File: src/rtl/inv_factorial_if.sv
`default_nettype none
// ============================================================================
//  Module   : inv_factorial_if
//  Purpose  : Request/result bundle for the inverse-factorial evaluator.
//             The master drives a start request with a 32-bit operand; the
//             slave reports busy, a one-cycle done pulse and the result.
//  Signals  : start  - request to evaluate value (master -> slave)
//             value  - 32-bit unsigned operand  (master -> slave)
//             busy   - evaluation in progress   (slave -> master)
//             done   - one-cycle result strobe  (slave -> master)
//             n      - largest k in 1..12 with k! <= value, 0 for value 0
//             exact  - n! equals value exactly
//  Revision : 1.0 - initial release
// ============================================================================
interface inv_factorial_if;
   logic        start;
   logic [31:0] value;
   logic        busy;
   logic        done;
   logic [3:0]  n;
   logic        exact;

   modport master (
      output start,
      output value,
      input  busy,
      input  done,
      input  n,
      input  exact
   );

   modport slave (
      input  start,
      input  value,
      output busy,
      output done,
      output n,
      output exact
   );
endinterface : inv_factorial_if
`default_nettype wire

File: src/rtl/inv_factorial.sv
`default_nettype none
// ============================================================================
//  Module   : inv_factorial
//  Purpose  : Iterative inverse factorial. Given a 32-bit operand, finds the
//             largest k in 1..12 whose factorial does not exceed it and flags
//             whether the match is exact. One multiply step per clock.
//  Ports    : clk  - rising-edge clock
//             rst  - asynchronous active-high reset
//             bus  - inv_factorial_if.slave (start/value in,
//                    busy/done/n/exact out)
//  Revision : 1.0 - initial release
// ============================================================================
module inv_factorial (
   input  wire logic        clk,
   input  wire logic        rst,
   inv_factorial_if.slave   bus
);

   // 12! is the largest factorial representable in 32 bits, so the search
   // never needs to go beyond this index.
   localparam logic [3:0] C_I_MAX = 4'd12;

   typedef enum logic [1:0] {
      S_IDLE = 2'd0,
      S_CALC = 2'd1,
      S_DONE = 2'd2
   } state_t;

   state_t      state_q;
   logic [31:0] value_q;   // operand latched on acceptance
   logic [31:0] acc_q;     // i_q! while searching
   logic [3:0]  i_q;       // current candidate index
   logic        busy_q;
   logic        done_q;
   logic [3:0]  n_q;
   logic        exact_q;

   // Candidate next factorial. Kept at 36 bits so that a product past the
   // 32-bit range still compares as "greater than value" instead of wrapping.
   logic [35:0] nxt_d;
   logic        stop_d;

   assign nxt_d  = {4'd0, acc_q} * {32'd0, i_q + 4'd1};
   assign stop_d = (i_q == C_I_MAX) || (nxt_d > {4'd0, value_q});

   always_ff @(posedge clk or posedge rst) begin
      if (rst) begin
         state_q <= S_IDLE;
         value_q <= 32'd0;
         acc_q   <= 32'd1;
         i_q     <= 4'd1;
         busy_q  <= 1'b0;
         done_q  <= 1'b0;
         n_q     <= 4'd0;
         exact_q <= 1'b0;
      end else begin
         // done is a strobe; only the finishing branch raises it.
         done_q <= 1'b0;
         case (state_q)
            S_IDLE: begin
               if (bus.start) begin
                  value_q <= bus.value;
                  acc_q   <= 32'd1;
                  i_q     <= 4'd1;
                  busy_q  <= 1'b1;
                  state_q <= S_CALC;
               end
            end

            S_CALC: begin
               if (value_q == 32'd0) begin
                  n_q     <= 4'd0;
                  exact_q <= 1'b0;
                  busy_q  <= 1'b0;
                  done_q  <= 1'b1;
                  state_q <= S_DONE;
               end else if (stop_d) begin
                  // acc_q holds i_q!, the largest factorial not above value.
                  n_q     <= i_q;
                  exact_q <= (acc_q == value_q);
                  busy_q  <= 1'b0;
                  done_q  <= 1'b1;
                  state_q <= S_DONE;
               end else begin
                  // stop_d is false, so nxt_d fits in 32 bits here.
                  acc_q   <= nxt_d[31:0];
                  i_q     <= i_q + 4'd1;
               end
            end

            S_DONE: begin
               // start is deliberately ignored here; a new request is only
               // taken once back in IDLE.
               state_q <= S_IDLE;
            end

            default: begin
               state_q <= S_IDLE;
               busy_q  <= 1'b0;
            end
         endcase
      end
   end

   assign bus.busy  = busy_q;
   assign bus.done  = done_q;
   assign bus.n     = n_q;
   assign bus.exact = exact_q;

endmodule : inv_factorial
`default_nettype wire

File: src/flat_wrapper.sv
// flat-port wrapper written by rule: the top's interface ports become plain ports
module inv_factorial_flat 
  (clk, rst, bus_start, bus_value, bus_busy, bus_done, bus_n, bus_exact);
  inv_factorial_if bus_i ();
  input  wire logic clk;
  input  wire logic rst;
  input wire logic [$bits(bus_i.start)-1:0] bus_start;
  input wire logic [$bits(bus_i.value)-1:0] bus_value;
  output wire logic [$bits(bus_i.busy)-1:0] bus_busy;
  output wire logic [$bits(bus_i.done)-1:0] bus_done;
  output wire logic [$bits(bus_i.n)-1:0] bus_n;
  output wire logic [$bits(bus_i.exact)-1:0] bus_exact;
  assign bus_i.start = bus_start;
  assign bus_i.value = bus_value;
  assign bus_busy = bus_i.busy;
  assign bus_done = bus_i.done;
  assign bus_n = bus_i.n;
  assign bus_exact = bus_i.exact;
  inv_factorial u_core (.clk(clk), .rst(rst), .bus(bus_i));
endmodule
File: config.mk
export PLATFORM = ihp-sg13g2
export DESIGN_NAME = inv_factorial_flat
export DESIGN_NICKNAME = d
export VERILOG_FILES = /design/src/rtl/inv_factorial_if.sv /design/src/rtl/inv_factorial.sv /design/src/flat_wrapper.sv
export SDC_FILE = /design/constraint.sdc
export NUM_CORES = 1
export LEC_CHECK = 0
export BUFFER_PORTS_ARGS = -buffer_cell sg13g2_buf_2
export CAP_MARGIN = 20
export CORE_UTILIZATION = 50
export CTS_BUF_LIST = sg13g2_buf_8
export CTS_CLUSTER_DIAMETER = 40
export DETAILED_ROUTE_END_ITERATION = 10
export PLACE_DENSITY = 0.65
export SLEW_MARGIN = 20
export SYNTH_ARGS = -nofsm -noshare
export SYNTH_HDL_FRONTEND = slang
export SYNTH_SLANG_ARGS = --single-unit
File: constraint.sdc
create_clock -name clk -period 4.6 [get_ports clk]
set_clock_uncertainty 0.2 [all_clocks]
set_input_delay 0.92 -clock clk [delete_from_list [all_inputs] [get_ports clk]]
set_output_delay 0.92 -clock clk [all_outputs]
set_load 0.005 [all_outputs]
==> results of run 1 <==
through the flow:
stage / power [mW] / instance area, um2 / std cells / worst slack [ps] / hold WS (ps)
2_1_floorplan: 4.59 / 23900 / 2017 / 235 / 91.4
4_1_cts: 6.30 / 27300 / 2459 / -137 / 119
6_report: 6.46 / 27500 / 2466 / -195 / 117
3_3_place_gp: 5.56 / 26300 / 2395 / -431 / 107
3_5_place_dp: 5.63 / 26300 / 2395 / -562 / 109
5_1_grt: 6.88 / 27500 / 2466 / -505 / 128
worst reg2reg max path: cells and delay by family, from the launching register on:
kind                      cells  stage delay, ps
AOI/OAI and AO/OA            10            1240
buffers and inverters        12            1180
DFF                           1             200
muxes                         2             290
and+or+nand+nor              11            1280
xor gates and xnor gates      2             280
state kept, by name, summed over array words and instances, names as in the netlist:
signal            cells
u_core.acc_q         32
u_core.bus.busy       1
u_core.bus.done       1
u_core.bus.exact      1
u_core.bus.n          4
u_core.i_q            4
u_core.state_q        2
u_core.value_q       32
Yosys cell counts (4+ instances only):
master,count,area (um2)
buf_1,128,929
buf_8,30,708
buf_2,54,490
a22oi_1,67,727
nor2_2,6,65.3
a21oi_1,110,998
dfrbpq_1,77,3770
or2_1,37,336
nand3_1,77,699
buf_16,8,363
nand3b_1,15,191
nor3_2,4,65.3
o21ai_1,151,1370
or3_1,11,140
a21oi_2,7,102
inv_1,71,386
nor3_1,73,662
and2_1,58,526
nor2b_1,40,363
a221oi_1,69,1000
nand2b_1,52,472
a21o_1,63,800
nand2_2,4,43.5
and4_1,9,131
inv_2,4,29.0
nor4_1,39,425
xor2_1,67,973
xnor2_1,99,1440
mux2_1,78,1420
or4_1,10,145
nand2_1,223,1620
buf_4,26,377
nor4_2,4,87.1
nor2_1,188,1360
and3_1,25,318
nand4_1,30,327
kinds of logic (layout without fill, tap and decap cells):
| kind of cell | after synthesis | after routing | synth area share (%) |
|---|---|---|---|
| AO/OA/AOI/OAI | 467 | 467 | 20.9 |
| XOR/XNOR | 166 | 166 | 10.1 |
| buffers and inverters | 321 | 770 | 13.7 |
| flip-flops | 77 | 77 | 15.8 |
| multiplexers | 78 | 78 | 5.92 |
| AND/OR/NAND/NOR | 908 | 908 | 33.5 |
layout by cell type (no fill, tap or decap), types with 69 or more instances in the layout:
| cell type | Yosys | routed |
|---|---|---|
| a21oi_1 | 110 | 108 |
| a221oi_1 | 69 | 69 |
| buf_1 | 128 | 510 |
| buf_2 | 54 | 118 |
| dfrbpq_1 | 77 | 73 |
| inv_1 | 71 | 73 |
| mux2_1 | 78 | 78 |
| nand2_1 | 223 | 222 |
| nand3_1 | 77 | 77 |
| nor2_1 | 188 | 184 |
| nor3_1 | 73 | 71 |
| o21ai_1 | 151 | 151 |
| xnor2_1 | 99 | 99 |
worst max-delay path by stage:
stage	from	end	slack [ps]	cells after the start
floorplan	u_core.i_q[1]$_DFFE_PP0P_	u_core.acc_q[19]$_DFFE_PP0P_	240	35
global placement	u_core.i_q[0]$_DFFE_PP1P_	u_core.i_q[0]$_DFFE_PP1P_	-430	33
detailed placement	u_core.i_q[0]$_DFFE_PP1P_	u_core.i_q[0]$_DFFE_PP1P_	-560	33
CTS	u_core.i_q[1]$_DFFE_PP0P_	u_core.acc_q[15]$_DFFE_PP0P_	-140	35
global route	u_core.i_q[2]$_DFFE_PP0P_	u_core.acc_q[20]$_DFFE_PP0P_	-510	35
finish	u_core.i_q[2]$_DFFE_PP0P_	u_core.acc_q[20]$_DFFE_PP0P_	-200	37
layer usage:
layer | global-route usage [%] | part of all wire (%) | wire, um | up-vias
Metal2 | 30.3 | 49 | 30300 | 7274
Metal3 | 20.0 | 44 | 27600 | 748
Metal4 | 0.572 | 7.2 | 4470 | 13
Metal5 | 0 | 0.077 | 48 | -
Metal1 | - | - | - | 7922
power breakdown:
group          switching, mW  internal (mW)
sequential             0.292           1.26
clock                  0.212          0.271
combinational           2.39           2.04
layout make-up:
cell class	instances	area (um2)	share of cell area [%]
Clock buffer	17	401	1.46
Clock inverter	3	16.3	0.0595
Inverter	75	417	1.52
Multi-Input combinational cell	1619	16900	61.6
Sequential cell	77	3780	13.8
Timing Repair Buffer	675	5920	21.6
what timing repair did:
| item | CTS | global route |
|---|---|---|
| setup endpoints to repair | 45 | 45 |
| endpoints found under the hold margin | 0 | 0 |
| pin swaps | 60 | 24 |
| setup buffers | 46 | 7 |
| resized for setup | 48 | 16 |
==> flow_metrics.env, run 1 <==
export IMPL_status="finished, violations left"
export IMPL_failed_checks="fanout limit, setup timing"
export IMPL_crit_family="simple AND/OR/NAND/NOR gates"
export IMPL_drt_vias_per_instance=6.47
export IMPL_startpoint_type="flip-flop"
export IMPL_report_final_slew_viol_count=0
export IMPL_cts_tree="done"
export IMPL_clockBufferDepth=2
export IMPL_maxCapViolCount=0
export IMPL_critPathMaxStageDelay_ps=230
export IMPL_ys_seq_elements=77
export IMPL_antenna_found_initial=0
export IMPL_nFillCells=2763
export IMPL_hold_depth=1
export IMPL_critPathKind="reg -> reg"
export IMPL_vias=15957
export IMPL_fanout_violations=1
export IMPL_nets=2500
export IMPL_setup_tns_ps=-7420
export IMPL_critPathMaxFanout=8
export IMPL_start_util_pct=50.9
export IMPL_die_width_um=254
export IMPL_hpwl_um=51200
export IMPL_vdd_drop_max_mv=5.75
export IMPL_syn_to_final_growth_pct=14.9
export IMPL_p_per_area_mw_per_mm2=235
export IMPL_finalCritPeriodShare_pct=104
export IMPL_clk_pin_slew_ps=40
export IMPL_min_from="u_core.bus.n[1]$_DFFE_PP0P_"
export IMPL_slew_headroom_pct=85.8
export IMPL_grt_pass1_vias=15023
export IMPL_hold_viol_final=0
export IMPL_final_util_pct=58.5
export IMPL_cts_buffers_inserted=17
export IMPL_totalWireLength_um=62400
export IMPL_worstPathArrival_ps=4710
export IMPL_gr_total_overflow=0
export IMPL_crit_path_end_kind="flip-flop"
export IMPL_layout_drive_gt1_share_pct=9.45
export IMPL_synth_seq_area_share_pct=15.8
export IMPL_syn_num_nets=2052
export IMPL_setup_violations_final=45
export IMPL_r2r_end="u_core.acc_q[20]$_DFFE_PP0P_"
export IMPL_max_slew_worst_pin_slew_ps=357
export IMPL_cts_sinks=77
export IMPL_routedWlPerCell_um=25.3
export IMPL_design_core_area_mm2=0.0470
export IMPL_clk_latency_ps=230
export IMPL_reg2regPathDepth=37
export IMPL_synth_warnings=1
export IMPL_synthFlopType="dfrbpq_1"
export IMPL_netlist_area_mm2=0.0239
export IMPL_crit_required_ps=4510
export IMPL_grt_pass1_wl_um=96600
export IMPL_hold_buffers=0
export IMPL_synth_avg_cell_area_um2=11.8
export IMPL_die_area_mm2=0.0643
export IMPL_drc=0
export IMPL_ios=42
export IMPL_final_setup_worst_slack_ps=-195
export IMPL_port_buffers=41
export IMPL_leakage_nw=1340
export IMPL_reg2reg_from="u_core.i_q[2]$_DFFE_PP0P_"
export IMPL_gp_congestion=0.544
export IMPL_hold_path_class="reg -> reg"
export IMPL_grt_usage_pct=12.4
export IMPL_die_h_um=254
export IMPL_period_needed_ps=4800
export IMPL_clockRootBuffer="buf_8"
export IMPL_h_tree_depth=4
export IMPL_synth_distinct_cells=39
export IMPL_diodes=0
export IMPL_r2r_slack_ps=-200
export IMPL_grt_max_degree=17
export IMPL_cpMaxStageDelayCell="a221oi_1"
export IMPL_drtPass1Iterations=5
export IMPL_ant_nets=0
export IMPL_fmax_mhz=209
export IMPL_rows=57
export IMPL_postSynthCellCount=2017
export IMPL_hold_end="u_core.bus.n[1]$_DFFE_PP0P_"
export IMPL_path_buf_inv=12
export IMPL_drtIter0Drc=1255
export IMPL_tapCellCount=0
export IMPL_rsz0062_at_grt="true"
Power figures use the tool's default switching activity.
==> run 2, diff against run 1 <==
--- a/config.mk
+++ b/config.mk
@@ -7,11 +7,11 @@
 export LEC_CHECK = 0
 export BUFFER_PORTS_ARGS = -buffer_cell sg13g2_buf_2
 export CAP_MARGIN = 20
-export CORE_UTILIZATION = 50
+export CORE_UTILIZATION = 55
 export CTS_BUF_LIST = sg13g2_buf_8
 export CTS_CLUSTER_DIAMETER = 40
 export DETAILED_ROUTE_END_ITERATION = 10
-export PLACE_DENSITY = 0.65
+export PLACE_DENSITY = 0.71
 export SLEW_MARGIN = 20
 export SYNTH_ARGS = -nofsm -noshare
 export SYNTH_HDL_FRONTEND = slang
==> run 2 against run 1 <==
Effect of this change:
- the flow still finishes with violations (fanout limit, setup timing)
- fmax is 2.2% lower
- non-clock buffer count is 56 lower
- final cell count is 2.3% lower
- worst setup slack worse by 110 ps
- worst hold slack worse by 3.4 ps
- register-to-register slack worse by 110 ps
- global-route usage is 0.91 points higher
- critical path depth is 3 lower
- first-iteration DRC count is 3.7% higher
- critical path type unchanged
- critical endpoint is now u_core.i_q[3]$_DFFE_PP0P_
==> flow_metrics.env, run 2 (synthesis gave the netlist of run 1 again) <==
export IMPL_max_slew_worst_pin_slew_ps=398
export IMPL_critPathKind="reg -> reg"
export IMPL_cts_buffers_inserted=17
export IMPL_drc=0
export IMPL_slew_headroom_pct=84.1
export IMPL_h_tree_depth=4
export IMPL_grt_pass1_wl_um=95100
export IMPL_period_needed_ps=4900
export IMPL_rows=54
export IMPL_failed_checks="fanout limit, setup timing"
export IMPL_setup_tns_ps=-10380
export IMPL_drtIter0Drc=1302
export IMPL_final_util_pct=63.9
export IMPL_vias=16032
export IMPL_largestRegisters="u_core.acc_q: 32 flops, u_core.value_q: 32 flops"
export IMPL_crit_path_end_kind="flip-flop"
export IMPL_ant_nets=0
export IMPL_clk_latency_ps=230
export IMPL_clockRootBuffer="buf_8"
export IMPL_metal2_usage_pct=32.8
export IMPL_grt_usage_pct=13.4
export IMPL_grt_pass1_vias=14883
export IMPL_hold_buffers=0
export IMPL_hold_viol_final=0
export IMPL_leakage_nw=1100
export IMPL_hold_path_class="reg -> reg"
export IMPL_design_core_area_mm2=0.0424
export IMPL_final_common_cell="buf_1"
export IMPL_p_per_area_mw_per_mm2=238
export IMPL_tapCellCount=0
export IMPL_setup_violations_final=45
export IMPL_fmax_mhz=204
export IMPL_critPathMaxStageDelay_ps=280
export IMPL_start_util_pct=56.3
export IMPL_gr_usage_metal4_pct=0.870
export IMPL_total_power_mw=6.46
export IMPL_crit_required_ps=4500
export IMPL_startpoint_type="flip-flop"
export IMPL_cts_sinks=77
export IMPL_layout_drive_gt1_share_pct=10.5
export IMPL_final_setup_worst_slack_ps=-303
export IMPL_nets=2444
export IMPL_die_h_um=243
export IMPL_cpMaxStageDelayCell="or4_1"
export IMPL_die_area_mm2=0.0593
export IMPL_drtPass1Iterations=5
export IMPL_gp_congestion=0.523
export IMPL_gr_usage_metal3_pct=20.8
export IMPL_critPathMaxFanout=7
export IMPL_gr_total_overflow=0
export IMPL_routedWlPerCell_um=25.4
export IMPL_layout_common_cells="buf_1, nand2_1, nor2_1"
export IMPL_rsz0062_at_grt="true"
export IMPL_syn_to_final_growth_pct=13.4
export IMPL_nFillCells=2324
export IMPL_diodes=0
export IMPL_vdd_drop_max_mv=5.31
export IMPL_antenna_found_initial=0
export IMPL_finalCritPeriodShare_pct=107
export IMPL_report_final_slew_viol_count=0
export IMPL_cts_tree="done"
export IMPL_die_width_um=243
export IMPL_port_buffers=41
export IMPL_multi_input_area_mm2=0.0170
export IMPL_drt_vias_per_instance=6.65
export IMPL_grt_max_degree=17
export IMPL_fanout_violations=1
export IMPL_clockBufferDepth=2
export IMPL_maxCapViolCount=0
export IMPL_regArea_mm2=0.00378
export IMPL_final_cell_area_mm2=0.0271
export IMPL_busiest_layer="Metal2"
export IMPL_totalWireLength_um=61300
export IMPL_post_place_ws_ps=-324
export IMPL_status="finished, violations left"
export IMPL_clk_pin_slew_ps=30
export IMPL_place_area_mm2=0.0257
export IMPL_ios=42
export IMPL_worstPathArrival_ps=4800
export IMPL_hpwl_um=49900
[run 2: cell count changes in the layout (fill, tap and decap cells not counted), sizes merged]
cell,delta
buf,-56
[run 2: power by group]
group          internal, mW  switching (mW)
clock                 0.271           0.199
combinational          2.02            2.41
sequential             1.26           0.300
total                  3.55            2.91
[run 2: per-stage QoR]
stage | hold slack, ps | instances
final | 114 | 2410
after global routing | 134 | 2410
after CTS | 118 | 2380
after detailed placement | 109 | 2322
after global placement | 103 | 2320
after floorplan | 91.4 | 2017
[run 2: worst paths after layout]
path                                        startpoint                           end  slack, ps  depth (start not counted)
max                          u_core.i_q[1]$_DFFE_PP0P_     u_core.i_q[3]$_DFFE_PP0P_       -300                         34
min                        u_core.bus.n[2]$_DFFE_PP0P_   u_core.bus.n[2]$_DFFE_PP0P_        110                          1
max reg2reg                  u_core.i_q[1]$_DFFE_PP0P_     u_core.i_q[3]$_DFFE_PP0P_       -300                         34
min reg2reg                u_core.bus.n[2]$_DFFE_PP0P_   u_core.bus.n[2]$_DFFE_PP0P_        110                          1
max in group asynchronous                          rst  u_core.acc_q[17]$_DFFE_PP0P_       2440                          6
min in group asynchronous                          rst   u_core.bus.n[3]$_DFFE_PP0P_        740                          2
[run 2: final cells by class]
cell class | count | share of cell area (%)
repair buffers | 619 | 20.1
inverters | 75 | 1.56
clock buffers | 17 | 1.48
clock inverters | 3 | 0.0603
multi-input cells | 1619 | 62.9
flip-flops and latches | 77 | 13.9
[run 2: what timing repair did]
action | in CTS | in global routing
endpoints found under the setup margin | 45 | 45
pin swaps | 58 | 68
endpoints found under the hold margin | 0 | 0
resized for setup | 53 | 45
setup buffers | 43 | 33
[run 2: layer usage]
metal	routed length, um	vias up
Metal4	5430	38
Metal1	-	7785
Metal3	26400	956
Metal5	396	-
Metal2	29100	7253
[run 2: critical path, delay by kind of cell, from the launching register on]
kind                   cells  cell delay, ps
multiplexers               1             140
XOR/XNOR                   1             130
flip-flops                 1             210
AND/OR/NAND/NOR           10            1490
buffers and inverters      9            1050
AO/OA/AOI/OAI             13            1530
==> run 3, diff against run 2 <==
--- a/config.mk
+++ b/config.mk
@@ -5,13 +5,15 @@
 export SDC_FILE = /design/constraint.sdc
 export NUM_CORES = 1
 export LEC_CHECK = 0
+export ABC_AREA = 1
 export BUFFER_PORTS_ARGS = -buffer_cell sg13g2_buf_2
 export CAP_MARGIN = 20
 export CORE_UTILIZATION = 55
 export CTS_BUF_LIST = sg13g2_buf_8
 export CTS_CLUSTER_DIAMETER = 40
 export DETAILED_ROUTE_END_ITERATION = 10
-export PLACE_DENSITY = 0.71
+export GPL_TIMING_DRIVEN = 1
+export PLACE_DENSITY = 0.73
 export SLEW_MARGIN = 20
 export SYNTH_ARGS = -nofsm -noshare
 export SYNTH_HDL_FRONTEND = slang
==> run 3 against run 2 <==
Effect of this change:
- the run ends with fanout limit unresolved
- clock power down 4%
- via count down 45%
- register-to-register slack better by 430 ps
- area after synthesis down 33%
- non-clock buffer count down 473
- sequential share of layout area up 8.5 points
- count of clock-buffer cells in the layout unchanged
- fmax up 9.7%
- critical path depth up 16
- core utilization down 4.4 points
- worst setup slack better by 430 ps
- largest cell class unchanged
- highest routed layer unchanged
==> flow_metrics.env, run 3 <==
export IMPL_path_common_cell="nand2_2"
export IMPL_min_from="u_core.bus.busy$_DFFE_PP0P_"
export IMPL_hpwl_um=27300
export IMPL_leakage_nw=778
export IMPL_reg2regPathDepth=50
export IMPL_tapCellCount=0
export IMPL_totalWireLength_um=33200
export IMPL_maxCapViolCount=0
export IMPL_metal4_length_um=1580
export IMPL_period_needed_ps=4470
export IMPL_synth_most_common_cell="nand2_1"
export IMPL_ys_seq_elements=77
export IMPL_syn_to_final_growth_pct=4.81
export IMPL_die_area_mm2=0.0424
export IMPL_setup_tns_ps=0
export IMPL_port_buffers=41
export IMPL_hold_viol_final=0
export IMPL_cts_buffers_inserted=17
export IMPL_vdd_drop_max_mv=4.81
export IMPL_cpMaxStageDelayCell="dfrbpq_2"
export IMPL_setup_violations_final=0
export IMPL_vias=8855
export IMPL_place_area_mm2=0.0160
export IMPL_diodes=0
export IMPL_clockBufferDepth=2
export IMPL_synth_top_cell_area_share_pct=23.5
export IMPL_status="finished, violations left"
export IMPL_wl_metal3_um=14600
export IMPL_synth_distinct_cells=38
export IMPL_synth_warnings=1
export IMPL_drc=0
export IMPL_critPathKind="reg -> reg"
export IMPL_grt_max_degree=17
export IMPL_hold_end="u_core.bus.busy$_DFFE_PP0P_"
export IMPL_layout_drive_gt1_share_pct=15.4
export IMPL_postSynthCellCount=1404
export IMPL_crit_path_end_kind="flip-flop"
export IMPL_cts_sinks=77
export IMPL_synth_avg_cell_area_um2=11.5
export IMPL_fanout_violations=1
export IMPL_yosys_top_cells_count="nand2_1, nor2_1, inv_1"
export IMPL_hold_buffers=0
export IMPL_die_width_um=206
export IMPL_die_h_um=206
export IMPL_p_per_area_mw_per_mm2=241
export IMPL_routedWlPerCell_um=22.1
export IMPL_hold_path_class="reg -> reg"
export IMPL_critPathMaxFanout=8
export IMPL_nets=1539
export IMPL_grt_usage_pct=10.4
export IMPL_r2r_end="u_core.acc_q[15]$_DFFE_PP0P_"
export IMPL_hold_depth=2
export IMPL_wl_metal2_um=17100
export IMPL_final_cell_area_mm2=0.0169
export IMPL_clk_latency_ps=230
export IMPL_grt_pass1_wl_um=52300
export IMPL_slew_headroom_pct=79.2
export IMPL_drtIter0Drc=514
export IMPL_synth_top_cell_by_area="dfrbpq_1"
export IMPL_total_power_mw=4.07
export IMPL_grt_pass1_vias=8552
export IMPL_finalCritPeriodShare_pct=97.2
export IMPL_antenna_found_initial=0
export IMPL_r2r_slack_ps=130
export IMPL_gr_total_overflow=0
export IMPL_drtPass1Iterations=5
export IMPL_gp_congestion=0.479
export IMPL_synth_compound_area_share_pct=7.87
export IMPL_netlist_area_mm2=0.0161
export IMPL_worstPathArrival_ps=4380
export IMPL_max_slew_worst_pin_slew_ps=522
export IMPL_report_final_slew_viol_count=0
export IMPL_ios=42
export IMPL_reg2reg_from="u_core.i_q[0]$_DFFE_PP1P_"
export IMPL_muxShareOfSynthArea_pct=0.451
export IMPL_cts_tree="done"
export IMPL_crit_required_ps=4510
export IMPL_fmax_mhz=224
export IMPL_h_tree_depth=4
export IMPL_largestRegisters="u_core.acc_q: 32 flops, u_core.value_q: 32 flops"
export IMPL_synthSimpleGateAreaFrac_pct=43.3
export IMPL_rsz0062_at_grt="true"
export IMPL_rows=44
export IMPL_synth_area_leaders="dfrbpq_1, nand2_1, nor2_1"
export IMPL_failed_checks="fanout limit"
export IMPL_design_core_area_mm2=0.0283
export IMPL_clk_pin_slew_ps=30
export IMPL_yosys_area_share_xor_xnor_pct=14.0
export IMPL_start_util_pct=56.7
export IMPL_synth_comb_area_leader="simple AND/OR/NAND/NOR gates"
export IMPL_final_common_cell="nand2_1"
export IMPL_ant_nets=0
export IMPL_critPathMaxStageDelay_ps=200
export IMPL_syn_num_nets=1439
export IMPL_clockRootBuffer="buf_8"
export IMPL_synth_seq_area_share_pct=23.5
export IMPL_synthFlopType="dfrbpq_1"
export IMPL_layout_common_cells="nand2_1, nor2_1, inv_1"
export IMPL_drt_vias_per_instance=5.88
export IMPL_startpoint_type="flip-flop"
-- run 3: cell types whose count changed after synthesis, sizes merged, moves of 46 or more --
cell and delta:
buf -185, nand2 +157, o21ai -119, mux2 -74
inv +73, a221oi -66, nor3 -63, a21o -60
a22oi -52, and2 -46
-- run 3: what timing repair did --
| item | CTS | global route |
|---|---|---|
| setup buffers | 1 | 39 |
| resized for setup | 2 | 40 |
| setup endpoints to repair | 8 | 43 |
| pin swaps | 1 | 28 |
-- run 3: layout make-up --
class	count	area (um2)
Timing Repair Buffer	146	1230
Clock buffer	17	401
Fill cell	1693	11500
Clock inverter	3	16.3
Inverter	148	827
Multi-Input combinational cell	1114	10600
Sequential cell	77	3780
-- run 3: power by group --
part / switching, mW / internal [mW]
Combinational: 1.36 / 0.813
Sequential: 0.190 / 1.25
Clock: 0.182 / 0.271
-- run 3: routing by layer --
metal	share of wire [%]	global-route usage [%]	vias up
Metal4	4.8	0.178	7
Metal1	-	-	4623
Metal3	44	16.7	268
Metal5	0.060	0	-
Metal2	51	25.6	3957
-- run 3: metrics by stage --
stage               utilization, %  worst slack, ps  std cells  hold WS [ps]
finish                        59.5              131       1505          89.4
global placement              56.4              132       1445          80.7
detailed placement            56.4            -28.3       1445          82.8
CTS                           58.0             33.4       1466          92.9
global route                  59.5             -185       1505           105
floorplan                        -              769       1404          72.6
-- run 3: critical path: cells and delay by family, from the launching register on --
kind                   cells  cell delay (ps)
AND/OR/NAND/NOR           39             2820
buffers and inverters      7              640
XOR/XNOR                   3              480
flip-flops                 1              200
AO/OA/AOI/OAI              1               50
-- run 3: cells by family after synthesis --
kind of cell	Yosys count
XOR/XNOR	155
AND/OR/NAND/NOR	822
AO/OA/AOI/OAI	133
buffers and inverters	213
multiplexers	4
flip-flops	77
-- run 3: worst max-delay path by stage --
| stage | from | endpoint | slack (ps) | cells after the start |
|---|---|---|---|---|
| after detailed placement | u_core.i_q[1]$_DFFE_PP0P_ | u_core.acc_q[15]$_DFFE_PP0P_ | -30 | 39 |
| after global placement | u_core.i_q[2]$_DFFE_PP0P_ | u_core.acc_q[16]$_DFFE_PP0P_ | 130 | 39 |
| final | u_core.i_q[0]$_DFFE_PP1P_ | u_core.acc_q[15]$_DFFE_PP0P_ | 130 | 50 |
| after floorplan | u_core.i_q[0]$_DFFE_PP1P_ | u_core.acc_q[22]$_DFFE_PP0P_ | 770 | 50 |
| after CTS | u_core.i_q[1]$_DFFE_PP0P_ | u_core.acc_q[15]$_DFFE_PP0P_ | 30 | 45 |
| after global routing | u_core.i_q[0]$_DFFE_PP1P_ | u_core.acc_q[15]$_DFFE_PP0P_ | -180 | 51 |
